## config.mk

```make
export PLATFORM = ihp-sg13g2
export DESIGN_NAME = clock_monitor
export DESIGN_NICKNAME = d
export VERILOG_FILES = /design/src/rtl/clock_monitor.sv
export SDC_FILE = /design/constraint.sdc
export NUM_CORES = 1
export LEC_CHECK = 0
export BUFFER_PORTS_ARGS = -buffer_cell sg13g2_buf_2
export CORE_UTILIZATION = 57
export CTS_BUF_LIST = sg13g2_buf_8
export DETAILED_ROUTE_END_ITERATION = 8
export GPL_ROUTABILITY_DRIVEN = 0
export HOLD_SLACK_MARGIN = 0.12
export PLACE_DENSITY = 0.83
export SLEW_MARGIN = 20
export SYNTH_ARGS = -nofsm -noshare
export SYNTH_HDL_FRONTEND = slang
export SYNTH_SLANG_ARGS = --single-unit
```

## constraint.sdc

```tcl
create_clock -name clk -period 1.7 [get_ports clk]
set_clock_uncertainty 0.2 [all_clocks]
set_input_delay 0.425 -clock clk [delete_from_list [all_inputs] [get_ports clk]]
set_output_delay 0.425 -clock clk [all_outputs]
set_load 0.02 [all_outputs]
```

## src/rtl/clock_monitor.sv

```systemverilog
// clock_monitor: measures period/high time of a slow clock in clk cycles, reports lock and loss.
// Define CLOCK_MONITOR_IRQ_EN to build the sticky status-change interrupt.
module clock_monitor #(
  parameter int COUNT_W         = 8,
  parameter int SYNC_STAGES     = 2,
  parameter int EXPECTED_PERIOD = 16,
  parameter int TOLERANCE       = 1,
  parameter int LOCK_COUNT      = 4,
  parameter int TIMEOUT         = 64
) (
  input  logic               clk,
  input  logic               rst,
  input  logic               clk_in,
  input  logic               enable,
  output logic [COUNT_W-1:0] period,
  output logic [COUNT_W-1:0] high_time,
  output logic               valid,
  output logic               locked,
  output logic               lost,
  output logic               irq,
  input  logic               irq_clr
);
  localparam logic [1:0] IDLE = 2'd0, ACQUIRE = 2'd1, TRACK = 2'd2, LOST = 2'd3;
  localparam int LW = $clog2(LOCK_COUNT + 1);
  logic [1:0] state, state_n;
  logic [SYNC_STAGES-1:0] sync;
  logic s_d, rise, fall, in_spec, timeout, tracking_rise;
  logic [COUNT_W-1:0] cnt, meas;
  logic [LW-1:0] lock_cnt;
  assign rise = sync[SYNC_STAGES-1] & ~s_d;
  assign fall = ~sync[SYNC_STAGES-1] & s_d;
  assign meas = &cnt ? cnt : cnt + 1'b1;
  assign in_spec = int'(meas) >= EXPECTED_PERIOD - TOLERANCE && int'(meas) <= EXPECTED_PERIOD + TOLERANCE;
  assign timeout = int'(meas) >= TIMEOUT;
  assign tracking_rise = enable && state == TRACK && rise;
  assign lost = state == LOST;
  // rise beats a coincident timeout, so a late edge keeps tracking
  always_comb
    state_n = !enable ? IDLE :
              state == IDLE ? ACQUIRE :
              (state == ACQUIRE || state == LOST) && rise ? TRACK :
              state == TRACK && !rise && timeout ? LOST : state;
  always_ff @(posedge clk or posedge rst)
    if (rst) begin
      sync      <= '0;
      s_d       <= 1'b0;
      state     <= IDLE;
      cnt       <= '0;
      period    <= '0;
      high_time <= '0;
      valid     <= 1'b0;
      locked    <= 1'b0;
      lock_cnt  <= '0;
    end else begin
      sync  <= {sync[SYNC_STAGES-2:0], clk_in};
      s_d   <= sync[SYNC_STAGES-1];
      state <= state_n;
      cnt   <= state == IDLE || rise ? '0 : meas;
      valid <= tracking_rise;
      if (!enable || state_n == LOST) begin
        locked   <= 1'b0;
        lock_cnt <= '0;
      end else if (tracking_rise) begin
        period   <= meas;
        lock_cnt <= !in_spec ? '0 : lock_cnt == LW'(LOCK_COUNT) ? lock_cnt : lock_cnt + 1'b1;
        locked   <= in_spec && lock_cnt >= LW'(LOCK_COUNT - 1);
      end
      if (enable && state == TRACK && fall) high_time <= meas;
    end
`ifdef CLOCK_MONITOR_IRQ_EN
  logic locked_d, lost_d;
  always_ff @(posedge clk or posedge rst)
    if (rst) begin
      locked_d <= 1'b0;
      lost_d   <= 1'b0;
      irq      <= 1'b0;
    end else begin
      locked_d <= locked;
      lost_d   <= lost;
      irq      <= (locked ^ locked_d) | (lost ^ lost_d) | (irq & ~irq_clr);
    end
`else
  logic unused_irq_clr;
  assign unused_irq_clr = irq_clr;
  assign irq = 1'b0;
`endif
endmodule

```

[Word-level counts from Yosys, hierarchy flattened]
Index checks and enable logic that the tools add are counted.
Operators by class
  add/subtract/negate cells: 2
  magnitude comparators: 4
  equal/unequal tests: 6
  multiplexer cells: 12
  bitwise logic cells: 5
  reductions and logical operators: 18
Operator list (count)
  $mux 8: 2
  $mux 3: 4
  $add 8x1->8 const B: 1
  $ge 8x4->1 const B: 1
  $ge 8x7->1 const B: 1
  $le 8x5->1 const B: 1
  $logic_and 1x1->1: 8
  $mux 2: 4
  $reduce_and 8->1: 1
  $eq 2x2->1 const B: 3
  $reduce_and 2->1: 2
  $add 3x1->3 const B: 1
  $eq 3x3->1 const B: 1
  $ge 3x2->1 const B: 1
  $logic_or 1x1->1: 3
  $ne 3x3->1 const B: 1
  $not 1->1: 3
  $and 1x1->1: 2
  $eq 2x1->1 const B: 1
  $logic_not 1->1: 2
  $logic_not 2->1: 1
  $mux 1: 2
  $reduce_bool 2->1: 1
Word-level totals
  flip-flop bits (word level): 34
  input bits: 5
  output and inout port bits: 20
  word-level logic and storage cells: 56

[Logic depth before layout (Yosys ltp)]
Gate-level depths: netlist of the first run.
  depth after elaboration: 13
  gate-level depth with buffers: 6
  depth with buffers taken out: 5

[Worst setup path after synthesis of the first run]
Ideal clock, no wire load.
  kind: input port to flip-flop
  start: input enable
  end: register high_time[6]
  library setup time: 0.122 ns
  data arrival time: 0.996 ns
  slack: 0.382 ns
  stages: 3
  path buffers: 0
  cell sequence: nand3_1 -> nor3_2 -> mux2_1
On the way
  word-level cells in the longest chain between the ends: 2
RTL lines
  from (decl): line 14  | input logic enable,
  $logic_and 1x1->1 (2 in a row): line 68  | if (enable && state == TRACK && fall) high_time <= meas;
  to (signal assigned): line 68
  to (decl): line 16  | output logic [COUNT_W-1:0] high_time,
No other way between the ends.
A chain may end at the register's enable or synchronous reset.

[Worst setup path after layout of the first run]
  start: register cnt[2]
  end: register lock_cnt[1]
On the way
  word-level cells in the longest chain between the ends: 12
  elaborated cells between the ends (all ways): 20
  those cells by class: 1 x add/sub; 3 x order compare; 2 x eq/ne; 8 x mux; 6 x reduce/logical
RTL lines
  from (decl): line 28  | logic [COUNT_W-1:0] cnt, meas;
  from (signal assigned): line 58  | cnt <= state == IDLE || rise ? '0 : meas;
  $add 8x1->8 or $reduce_and 8->1 (tied branches): line 32  | assign meas = &cnt ? cnt : cnt + 1'b1;
  $mux 8 *: line 32
  $ge 8x7->1: line 34  | assign timeout = int'(meas) >= TIMEOUT;
  $logic_and 1x1->1: line 42  | state == TRACK && !rise && timeout ? LOST : state;
  $mux 2: line 42
  $mux 2: line 41  | (state == ACQUIRE || state == LOST) && rise ? TRACK :
  $mux 2: line 40  | state == IDLE ? ACQUIRE :
  $mux 2: line 39  | state_n = !enable ? IDLE :
  $eq 2x2->1: line 60  | if (!enable || state_n == LOST) begin
  $logic_or 1x1->1: line 60
  $ne 3x3->1 (no source line) or $reduce_bool 2->1 (tied branches)
  $reduce_and 2->1 (no source line)
  to (signal assigned): line 65  | lock_cnt <= !in_spec ? '0 : lock_cnt == LW'(LOCK_COUNT) ? lock_cnt : lock_cnt + 1'b1;
  to (decl): line 29  | logic [LW-1:0] lock_cnt;
Mark *: on every way between the ends. The rest lies on a longest branch, timed or not. The select of a mux whose other input is x is not followed.

==> flow_metrics.py, run 1 <==
metrics = {
    "route": {
        "routedWlPerCell_um": 24.3,
        "drc": 0,
        "drt_iter0_drc": 106,
        "wl_metal2_um": 2540,
        "dr.pass1.iters": 4,
        "num_vias": 1145,
        "route.metal4.wl_um": 106,
        "metal3_length_um": 1870,
        "wl_um": 4520,
        "drtAntennaViolNets": 0,
        "vias_per_cell": 6.16,
    },
    "worst_hold_path": {
        "min_to": "high_time[4]",
        "hold_path.class": "reg2reg",
        "holdCritStartpoint": "high_time[4]",
        "hold_path_depth": 1,
    },
    "grt": {
        "grt_usage_pct": 6.43,
        "grt_pass1_vias": 1189,
        "gr-total-overflow": 0,
        "grt_pass1_wl_um": 7500,
        "grt_max_degree": 9,
        "grt_antenna_before_repair": 0,
    },
    "layout": {
        "final_core_util_pct": 75.3,
        "area_growth_pct": 21.4,
        "fill_cells": 182,
        "nets": 187,
        "final_layout_size_suffix_gt1_share_pct": 19.9,
        "multi_input_area_sq_um": 989,
        "n_antenna_cell": 0,
        "regArea_sq_um": 1670,
    },
    "critical_path": {
        "crit_type": "reg2reg",
        "rr_worst_depth": 5,
        "worstPathArrival_ns": 1.32,
        "r2r-end": "lock_cnt[1]",
        "end_kind": "flop",
        "startpoint_type": "flop",
        "r2r_setup_slack_ns": 0.22,
        "cp_max_fo": 6,
        "regToRegStartpoint": "cnt[2]",
        "critical_path_required_ns": 1.54,
    },
    "yosys": {
        "synthFlopType": "dfrbpq_1",
        "avgSynthCellArea_sq_um": 20.0,
        "synth_warnings": 1,
        "synth-seq-cells": 34,
        "synth_nets": 142,
        "syn-cell-area_sq_um": 2730,
        "ys_seq_area_share_pct": 60.9,
        "synth_cells": 137,
        "ys_types": 25,
    },
    "clocking": {
        "cts_buffers": 9,
        "cts_setup_buffers": 0,
        "cts_root_buf": "buf_8",
        "path_clk_slew_ns": 0.03,
        "clock_path_buffers": 2,
        "insertion_delay_ns": 0.17,
        "htreeDepth": 3,
        "ctsResizeCount": 0,
        "cts_tree": "done",
        "clkSinkCount": 34,
    },
    "sta": {
        "grt_setup_unrepaired": "false",
        "setup_violations": 0,
        "hold_viol": 0,
        "setup-tns-final_ns": 0,
        "maxSlewHeadroom_pct": 85.9,
        "drv_fanout": 0,
        "final.period_utilization_pct": 87.0,
        "fmax_mhz": 676,
        "drv_slew": 0,
        "worst_slew_pin_slew_ns": 0.354,
        "finalCriticalPeriod_ns": 1.48,
    },
    "status": {
        "status": "finished clean",
    },
    "floorplan": {
        "io_pins": 25,
        "num_rows": 17,
        "dieHeight_um": 104,
        "die-area_sq_um": 10900,
        "die_w_um": 104,
        "core_sq_um": 4410,
        "tap_cells": 0,
        "initial_core_util_pct": 62.0,
    },
    "pwr": {
        "powerDensity_nw_per_um2": 573,
        "leakage_nw": 93.0,
        "ir_worst_vdd_mv": 4.15,
    },
    "placed_design": {
        "dp_hpwl_um": 3320,
        "io_buffer_count": 22,
    },
    "job": {
        "max_cap_viol_count": 0,
    },
}
## sequential cells by signal, summed over array words and instances, names as in the netlist
| name | count |
|---|---|
| valid | 1 |
| sync | 2 |
| s_d | 1 |
| locked | 1 |
| state | 2 |
| high_time | 8 |
| period | 8 |
| lock_cnt | 3 |
| cnt | 8 |
## layout by cell type, fill, tap and decap left out, types with 2 or more instances in the layout
cell type | netlist | routed
nand3_1 | 3 | 3
nand2b_1 | 4 | 4
buf_8 | 0 | 10
buf_2 | 0 | 22
nor3_2 | 2 | 2
buf_1 | 2 | 9
nand4_1 | 3 | 3
inv_1 | 8 | 14
mux2_1 | 16 | 16
a22oi_1 | 3 | 3
nand3b_1 | 3 | 3
dlygate4sd3_1 | 0 | 5
nand2_1 | 6 | 6
or2_1 | 2 | 2
a21oi_1 | 8 | 8
nor3_1 | 3 | 3
and2_1 | 9 | 9
o21ai_1 | 9 | 9
nor2_1 | 14 | 14
dfrbpq_1 | 34 | 34
## synthesized netlist by cell type (2+ instances only)
cell	instances	area (sq um)
nand2b_1	4	36.3
inv_1	8	43.5
nor3_2	2	32.7
nand2_1	6	43.5
mux2_1	16	290
o21ai_1	9	81.6
and2_1	9	81.6
buf_1	2	14.5
nor3_1	3	27.2
nor2_1	14	102
or2_1	2	18.1
a22oi_1	3	32.5
nand3_1	3	27.2
nand3b_1	3	38.1
dfrbpq_1	34	1670
nand4_1	3	32.7
a21oi_1	8	72.6
## where the power goes
part / total [W] / internal [W] / switching, W
Clock: 0.000624 / 0.000398 / 0.000226
Sequential: 0.00116 / 0.00114 / 0.0000173
Combinational: 0.000123 / 0.0000554 / 0.0000680
Total: 0.00190 / 0.00159 / 0.000311
## through the flow
step	power (W)	cells	hold slack, ns	area, sq um	worst slack [ns]
3_3_place_gp	0.00127	166	-0.0163	2990	0.233
5_1_grt	0.00197	186	0.130	3320	0.101
3_5_place_dp	0.00128	166	-0.0130	2990	0.236
6_report	0.00190	186	0.118	3320	0.220
2_1_floorplan	0.00123	137	-0.0164	2730	0.278
4_1_cts	0.00191	186	0.120	3320	0.259
## logic make-up after synthesis
group	synth area share (%)
other	0.265
muxes	10.6
DFF	60.9
buffers and inverters	2.65
AOI/OAI and AO/OA	7.83
and+or+nand+nor	17.7
## critical path: stages (launching register included)
cell and delay [ns]:
dfrbpq_1 0.25, nand4_1 0.28, o21ai_1 0.21, a221oi_1 0.21, a22oi_1 0.15, o21ai_1 0.07
## per-layer routing
| layer | global-route usage, % | vias to the layer above | part of all wire [%] |
|---|---|---|---|
| Metal3 | 8.88 | 18 | 41 |
| Metal4 | 0 | 0 | 2.3 |
| Metal5 | 0 | - | 0 |
| Metal2 | 18.1 | 540 | 56 |
| Metal1 | - | 587 | - |
## repair_timing
action | in CTS | in global routing
endpoints found under the setup margin | 0 | 0
endpoints found under the hold margin | 5 | 0
hold buffers | 5 | 0
## area by class of cell
type	instances	share of cell area [%]
clock inverter	6	0.984
timing repair buffer	37	11.1
tie	1	0.219
clock buffer	9	6.39
inverter	8	1.31
sequential	34	50.2
multi-input combinational	91	29.8
## how the worst max path moves through the flow
stage                        endpoint  depth (start not counted)   start
after floorplan                cnt[0]                          1     rst
after detailed placement    period[2]                          5  enable
after global placement      period[0]                          5  enable
after global routing      lock_cnt[1]                          5  cnt[3]
after CTS                 lock_cnt[1]                          5  cnt[2]
final                     lock_cnt[1]                          5  cnt[2]
Power figures use the tool's default switching activity.
==> run 2: changes to the inputs <==
CAP_MARGIN = 40   (was unset)
CORE_MARGIN = 22   (was unset)
PLACE_DENSITY = 0.82   (was 0.83)
==> flow_metrics.py, run 2 (synthesized netlist as in run 1, its figures left out) <==
metrics = {
    "critical_path": {
        "r2r_setup_slack_ns": 0.22,
        "rr_worst_depth": 6,
        "path_cells": "nand4_1, buf_1, o21ai_1, a221oi_1, nand3b_1, o21ai_1",
        "crit_type": "reg2reg",
        "timing.critical_path.slowest_stage_cell": "a221oi_1",
        "end_kind": "flop",
        "r2r-end": "lock_cnt[0]",
        "worstPathArrival_ns": 1.31,
        "critical_path_required_ns": 1.53,
        "cp_max_fo": 8,
        "slowest_delay_ns": 0.32,
        "startpoint_type": "flop",
        "regToRegStartpoint": "cnt[2]",
        "cp_common_cell": "o21ai_1",
    },
    "floorplan": {
        "initial_core_util_pct": 58.1,
        "die-area_sq_um": 12800,
        "core_sq_um": 4700,
        "io_pins": 25,
        "die_w_um": 113,
        "num_rows": 18,
        "tap_cells": 0,
        "dieHeight_um": 113,
    },
    "route": {
        "drt_iter0_drc": 85,
        "wl_um": 4790,
        "vias_per_cell": 6.09,
        "num_vias": 1163,
        "wl_metal2_um": 2620,
        "drc": 0,
        "metal3_length_um": 1890,
        "dr.pass1.iters": 4,
        "route.metal4.wl_um": 271,
        "drtAntennaViolNets": 0,
        "routedWlPerCell_um": 25.1,
        "top_layer_used": "Metal4",
    },
    "grt": {
        "grt_pass1_vias": 1178,
        "grt_max_degree": 9,
        "grt_usage_pct": 5.78,
        "grt_antenna_before_repair": 0,
        "grt_pass1_wl_um": 7600,
        "gr-total-overflow": 0,
    },
    "clocking": {
        "cts_hold_buffers": 9,
        "insertion_delay_ns": 0.17,
        "clock_path_buffers": 2,
        "htreeDepth": 3,
        "cts_tree": "done",
        "cts_buffers": 9,
        "path_clk_slew_ns": 0.03,
        "ctsResizeCount": 0,
        "cts_setup_buffers": 0,
        "cts_root_buf": "buf_8",
        "clkSinkCount": 34,
    },
    "worst_hold_path": {
        "hold_path.class": "reg2reg",
        "holdCritStartpoint": "high_time[0]",
        "min_to": "high_time[0]",
        "hold_path_depth": 1,
    },
    "layout": {
        "area_growth_pct": 24.1,
        "nets": 192,
        "final_layout_size_suffix_gt1_share_pct": 19.4,
        "fill_cells": 207,
        "multi_input_area_sq_um": 989,
        "stdcell_area_sq_um": 3390,
        "n_antenna_cell": 0,
        "layout_common_cells": "dfrbpq_1 (34), buf_2 (22), mux2_1 (16)",
        "top_regs": "cnt (8), high_time (8), period (8)",
        "layout_commonest_cell": "dfrbpq_1",
        "regArea_sq_um": 1670,
        "final_core_util_pct": 72.1,
    },
    "status": {
        "status": "finished clean",
    },
    "sta": {
        "final.period_utilization_pct": 87.1,
        "setup-tns-final_ns": 0,
        "drv_fanout": 0,
        "finalCriticalPeriod_ns": 1.48,
        "drv_slew": 0,
        "hold_viol": 0,
        "worst_slew_pin_slew_ns": 0.334,
        "grt_setup_unrepaired": "false",
        "maxSlewHeadroom_pct": 86.7,
        "fmax_mhz": 675,
        "setup_violations": 0,
    },
    "pwr": {
        "leakage_nw": 106,
        "ir_worst_vdd_mv": 5.86,
        "total_power_w": 0.00192,
        "powerDensity_nw_per_um2": 565,
    },
    "job": {
        "max_cap_viol_count": 0,
    },
    "placed_design": {
        "dp_hpwl_um": 3530,
        "dpl-instance-area_sq_um": 3000,
        "io_buffer_count": 22,
    },
}
==> run 2: cell types whose count changed in the layout (fill, tap and decap cells not counted), sizes merged <==
cell | previous run | this run
dlygate4sd3 | 5 | 9
buf | 41 | 42
==> run 2: area by class of cell <==
class	instances	share of cell area, %
tie cells	1	0.214
inverters	8	1.28
clock inverters	6	0.963
flip-flops and latches	34	49.1
multi-input cells	91	29.1
clock buffers	9	6.26
repair buffers	42	13.0
==> run 2: worst max-delay path by stage <==
stage | from | to | slack (ns) | cells after the start
floorplan | rst | cnt[0] | 0.28 | 1
global placement | enable | period[0] | 0.25 | 5
detailed placement | enable | lock_cnt[2] | 0.22 | 5
CTS | cnt[2] | lock_cnt[0] | 0.23 | 6
global route | cnt[2] | lock_cnt[0] | 0.03 | 6
finish | cnt[2] | lock_cnt[0] | 0.22 | 6
==> run 2: metal layers <==
layer   vias up  track usage (%)
Metal5        -                0
Metal3       49             8.10
Metal2      511             15.8
Metal4        0            0.347
Metal1      603                -
==> run 2: critical path: cells and delay by family (launching register included) <==
kind                   cells  cell delay [ns]
buffers and inverters      1             0.16
and+or+nand+nor            2             0.21
DFF                        1             0.22
AOI/OAI and AO/OA          3             0.55
==> run 2: metrics by stage <==
step	setup slack, ns	instances	hold slack [ns]
6_report	0.219	191	0.119
5_1_grt	0.0305	191	0.124
4_1_cts	0.229	191	0.122
3_5_place_dp	0.224	167	-0.0158
3_3_place_gp	0.254	167	-0.0154
2_1_floorplan	0.278	137	-0.0164
==> run 2: report_power, final <==
| group | switching [W] | internal, W |
|---|---|---|
| Sequential | 0.0000171 | 0.00114 |
| Clock | 0.000224 | 0.000398 |
| Combinational | 0.0000699 | 0.0000664 |
| Total | 0.000311 | 0.00160 |
==> run 3: changes to the inputs <==
ABC_AREA = 1   (was unset)
PLACE_DENSITY = 0.81   (was 0.82)
==> flow_metrics.py, run 3 <==
metrics = {
    "status": {
        "status": "finished clean",
    },
    "grt": {
        "grt_max_degree": 9,
        "grt_pass1_wl_um": 9900,
        "gr-total-overflow": 0,
        "grt_antenna_before_repair": 0,
        "grt_usage_pct": 7.31,
        "grt_pass1_vias": 1421,
    },
    "floorplan": {
        "initial_core_util_pct": 59.4,
        "core_sq_um": 4770,
        "dieHeight_um": 114,
        "die_w_um": 114,
        "die-area_sq_um": 13100,
        "io_pins": 25,
        "tap_cells": 0,
        "num_rows": 18,
    },
    "critical_path": {
        "critical_path_required_ns": 1.55,
        "regToRegStartpoint": "cnt[0]",
        "end_kind": "flop",
        "rr_worst_depth": 11,
        "crit_buf_inv": 1,
        "worstPathArrival_ns": 1.51,
        "crit_cells": 11,
        "cp_max_fo": 5,
        "startpoint": "cnt[0]",
        "crit_family": "simple AND/OR/NAND/NOR gates",
        "timing.critical_path.slowest_stage_cell": "dfrbpq_2",
        "crit_type": "reg2reg",
        "slowest_delay_ns": 0.22,
        "startpoint_type": "flop",
        "path_cells": "nand3_1, nor3_2, nand4_1, buf_2, o21ai_1, nand2_1, nand2_2, nand2_2, nor2_2, nand4_1, nand2_1",
    },
    "yosys": {
        "yosysTopAreaCell": "dfrbpq_1",
        "yosys.cell_count.top_type": "dfrbpq_1",
        "ys_types": 21,
        "synthFlopType": "dfrbpq_1",
        "synth_warnings": 1,
        "synth_cells": 177,
        "avgSynthCellArea_sq_um": 16.0,
        "ys_seq_area_share_pct": 58.8,
        "yosysTopAreaCellShare_pct": 58.8,
        "synth_nets": 182,
        "synth-seq-cells": 34,
        "syn-cell-area_sq_um": 2830,
        "synth.top_cells.by_count": "dfrbpq_1 (34), nor2_1 (32), nand2_1 (27)",
        "synth_area_leaders": "dfrbpq_1 (59%), nor2_1 (8.2%), nand2_1 (6.9%)",
    },
    "route": {
        "dr.pass1.iters": 4,
        "wl_um": 6510,
        "routedWlPerCell_um": 26.5,
        "drt_iter0_drc": 135,
        "vias_per_cell": 6.21,
        "wl_metal2_um": 3510,
        "drtAntennaViolNets": 0,
        "drc": 0,
        "metal3_length_um": 2270,
        "route.metal4.wl_um": 715,
        "num_vias": 1528,
    },
    "clocking": {
        "cts_root_buf": "buf_8",
        "path_clk_slew_ns": 0.03,
        "cts_buffers": 9,
        "clock_path_buffers": 2,
        "clkSinkCount": 34,
        "cts_tree": "done",
        "insertion_delay_ns": 0.17,
        "htreeDepth": 3,
    },
    "placed_design": {
        "io_buffer_count": 22,
        "dp_hpwl_um": 3850,
        "dpl-instance-area_sq_um": 3110,
        "dpl.cell_count": 210,
        "dp_slack_ns": 0.0699,
    },
    "sta": {
        "worst_slew_pin_slew_ns": 0.248,
        "hold_viol": 0,
        "finalCriticalPeriod_ns": 1.66,
        "drv_slew": 0,
        "drv_fanout": 0,
        "maxSlewHeadroom_pct": 90.1,
        "setup_violations": 0,
        "final.period_utilization_pct": 97.8,
        "fmax_mhz": 601,
        "fin_ws_ns": 0.0372,
    },
    "layout": {
        "stdcell_area_sq_um": 3660,
        "area_growth_pct": 29.1,
        "stdcell_count": 246,
        "layout_common_cells": "dfrbpq_1 (33), nor2_1 (31), inv_1 (28)",
        "top_regs": "cnt (8), high_time (8), period (8)",
        "fill_cells": 176,
        "nets": 247,
        "n_antenna_cell": 0,
        "layout_commonest_cell": "dfrbpq_1",
        "final_layout_size_suffix_gt1_share_pct": 18.3,
        "final_core_util_pct": 76.7,
    },
    "worst_hold_path": {
        "holdCritStartpoint": "high_time[7]",
        "hold_path.class": "reg2reg",
        "hold_path_depth": 2,
    },
    "pwr": {
        "powerDensity_nw_per_um2": 622,
        "ir_worst_vdd_mv": 5.96,
        "leakage_nw": 103,
    },
    "job": {
        "max_cap_viol_count": 0,
    },
}
-- run 3: kinds of logic (layout without fill, tap and decap cells) --
logic type,count (synthesis),in the layout,share of synthesized area [%]
buffers and inverters,28,97,6.02
flip-flops,34,34,58.8
AO/OA/AOI/OAI,23,23,7.37
other,1,1,0.256
XOR/XNOR,4,4,2.05
AND/OR/NAND/NOR,87,87,25.5
-- run 3: final timing paths --
kind                           endpoint  slack (ns)
min reg2reg                high_time[7]        0.12
max in group asynchronous     period[0]        0.52
min                        high_time[7]        0.12
max reg2reg                 lock_cnt[1]        0.04
max                         lock_cnt[1]        0.04
min in group asynchronous       sync[0]        0.37
-- run 3: tightest hold or removal path: stages (launching register included) --
cell      delay [ns]
dfrbpq_1        0.18
nor2_1          0.06
a21oi_1         0.04
-- run 3: per-layer routing --
metal / up-vias / GRT usage, % / part of all wire, %
Metal3: 105 / 9.02 / 35
Metal4: 3 / 0.760 / 11
Metal5: - / 0 / 0.18
Metal1: 720 / - / -
Metal2: 700 / 21.2 / 54
-- run 3: area by class of cell --
type / count / area (sq um) / share of cell area, %
Sequential cell: 34 / 1670 / 45.6
Tie cell: 1 / 7.26 / 0.198
Multi-Input combinational cell: 114 / 992 / 27.1
Timing Repair Buffer: 59 / 619 / 16.9
Clock buffer: 9 / 212 / 5.80
Clock inverter: 6 / 32.7 / 0.893
Inverter: 23 / 127 / 3.47
-- run 3: repair_timing --
item                                   4_1_cts  5_1_grt
setup endpoints to repair                    0        4
gates resized for setup                      0        3
endpoints found under the hold margin       16        0
hold buffers                                16        0
setup buffers                                0        5
-- run 3: where the power goes --
group | internal [W] | total (W) | switching, W
combinational | 0.000178 | 0.000366 | 0.000189
clock | 0.000399 | 0.000648 | 0.000249
sequential | 0.00122 | 0.00126 | 0.0000410
total | 0.00180 | 0.00227 | 0.000478
-- run 3: per-stage QoR --
stage	hold WS, ns	power (W)	setup TNS, ns
2_1_floorplan	-0.0164	0.00140	0
3_3_place_gp	-0.0149	0.00151	0
3_5_place_dp	-0.0126	0.00152	0
4_1_cts	0.123	0.00224	0
5_1_grt	0.128	0.00235	-0.173
6_report	0.116	0.00227	0
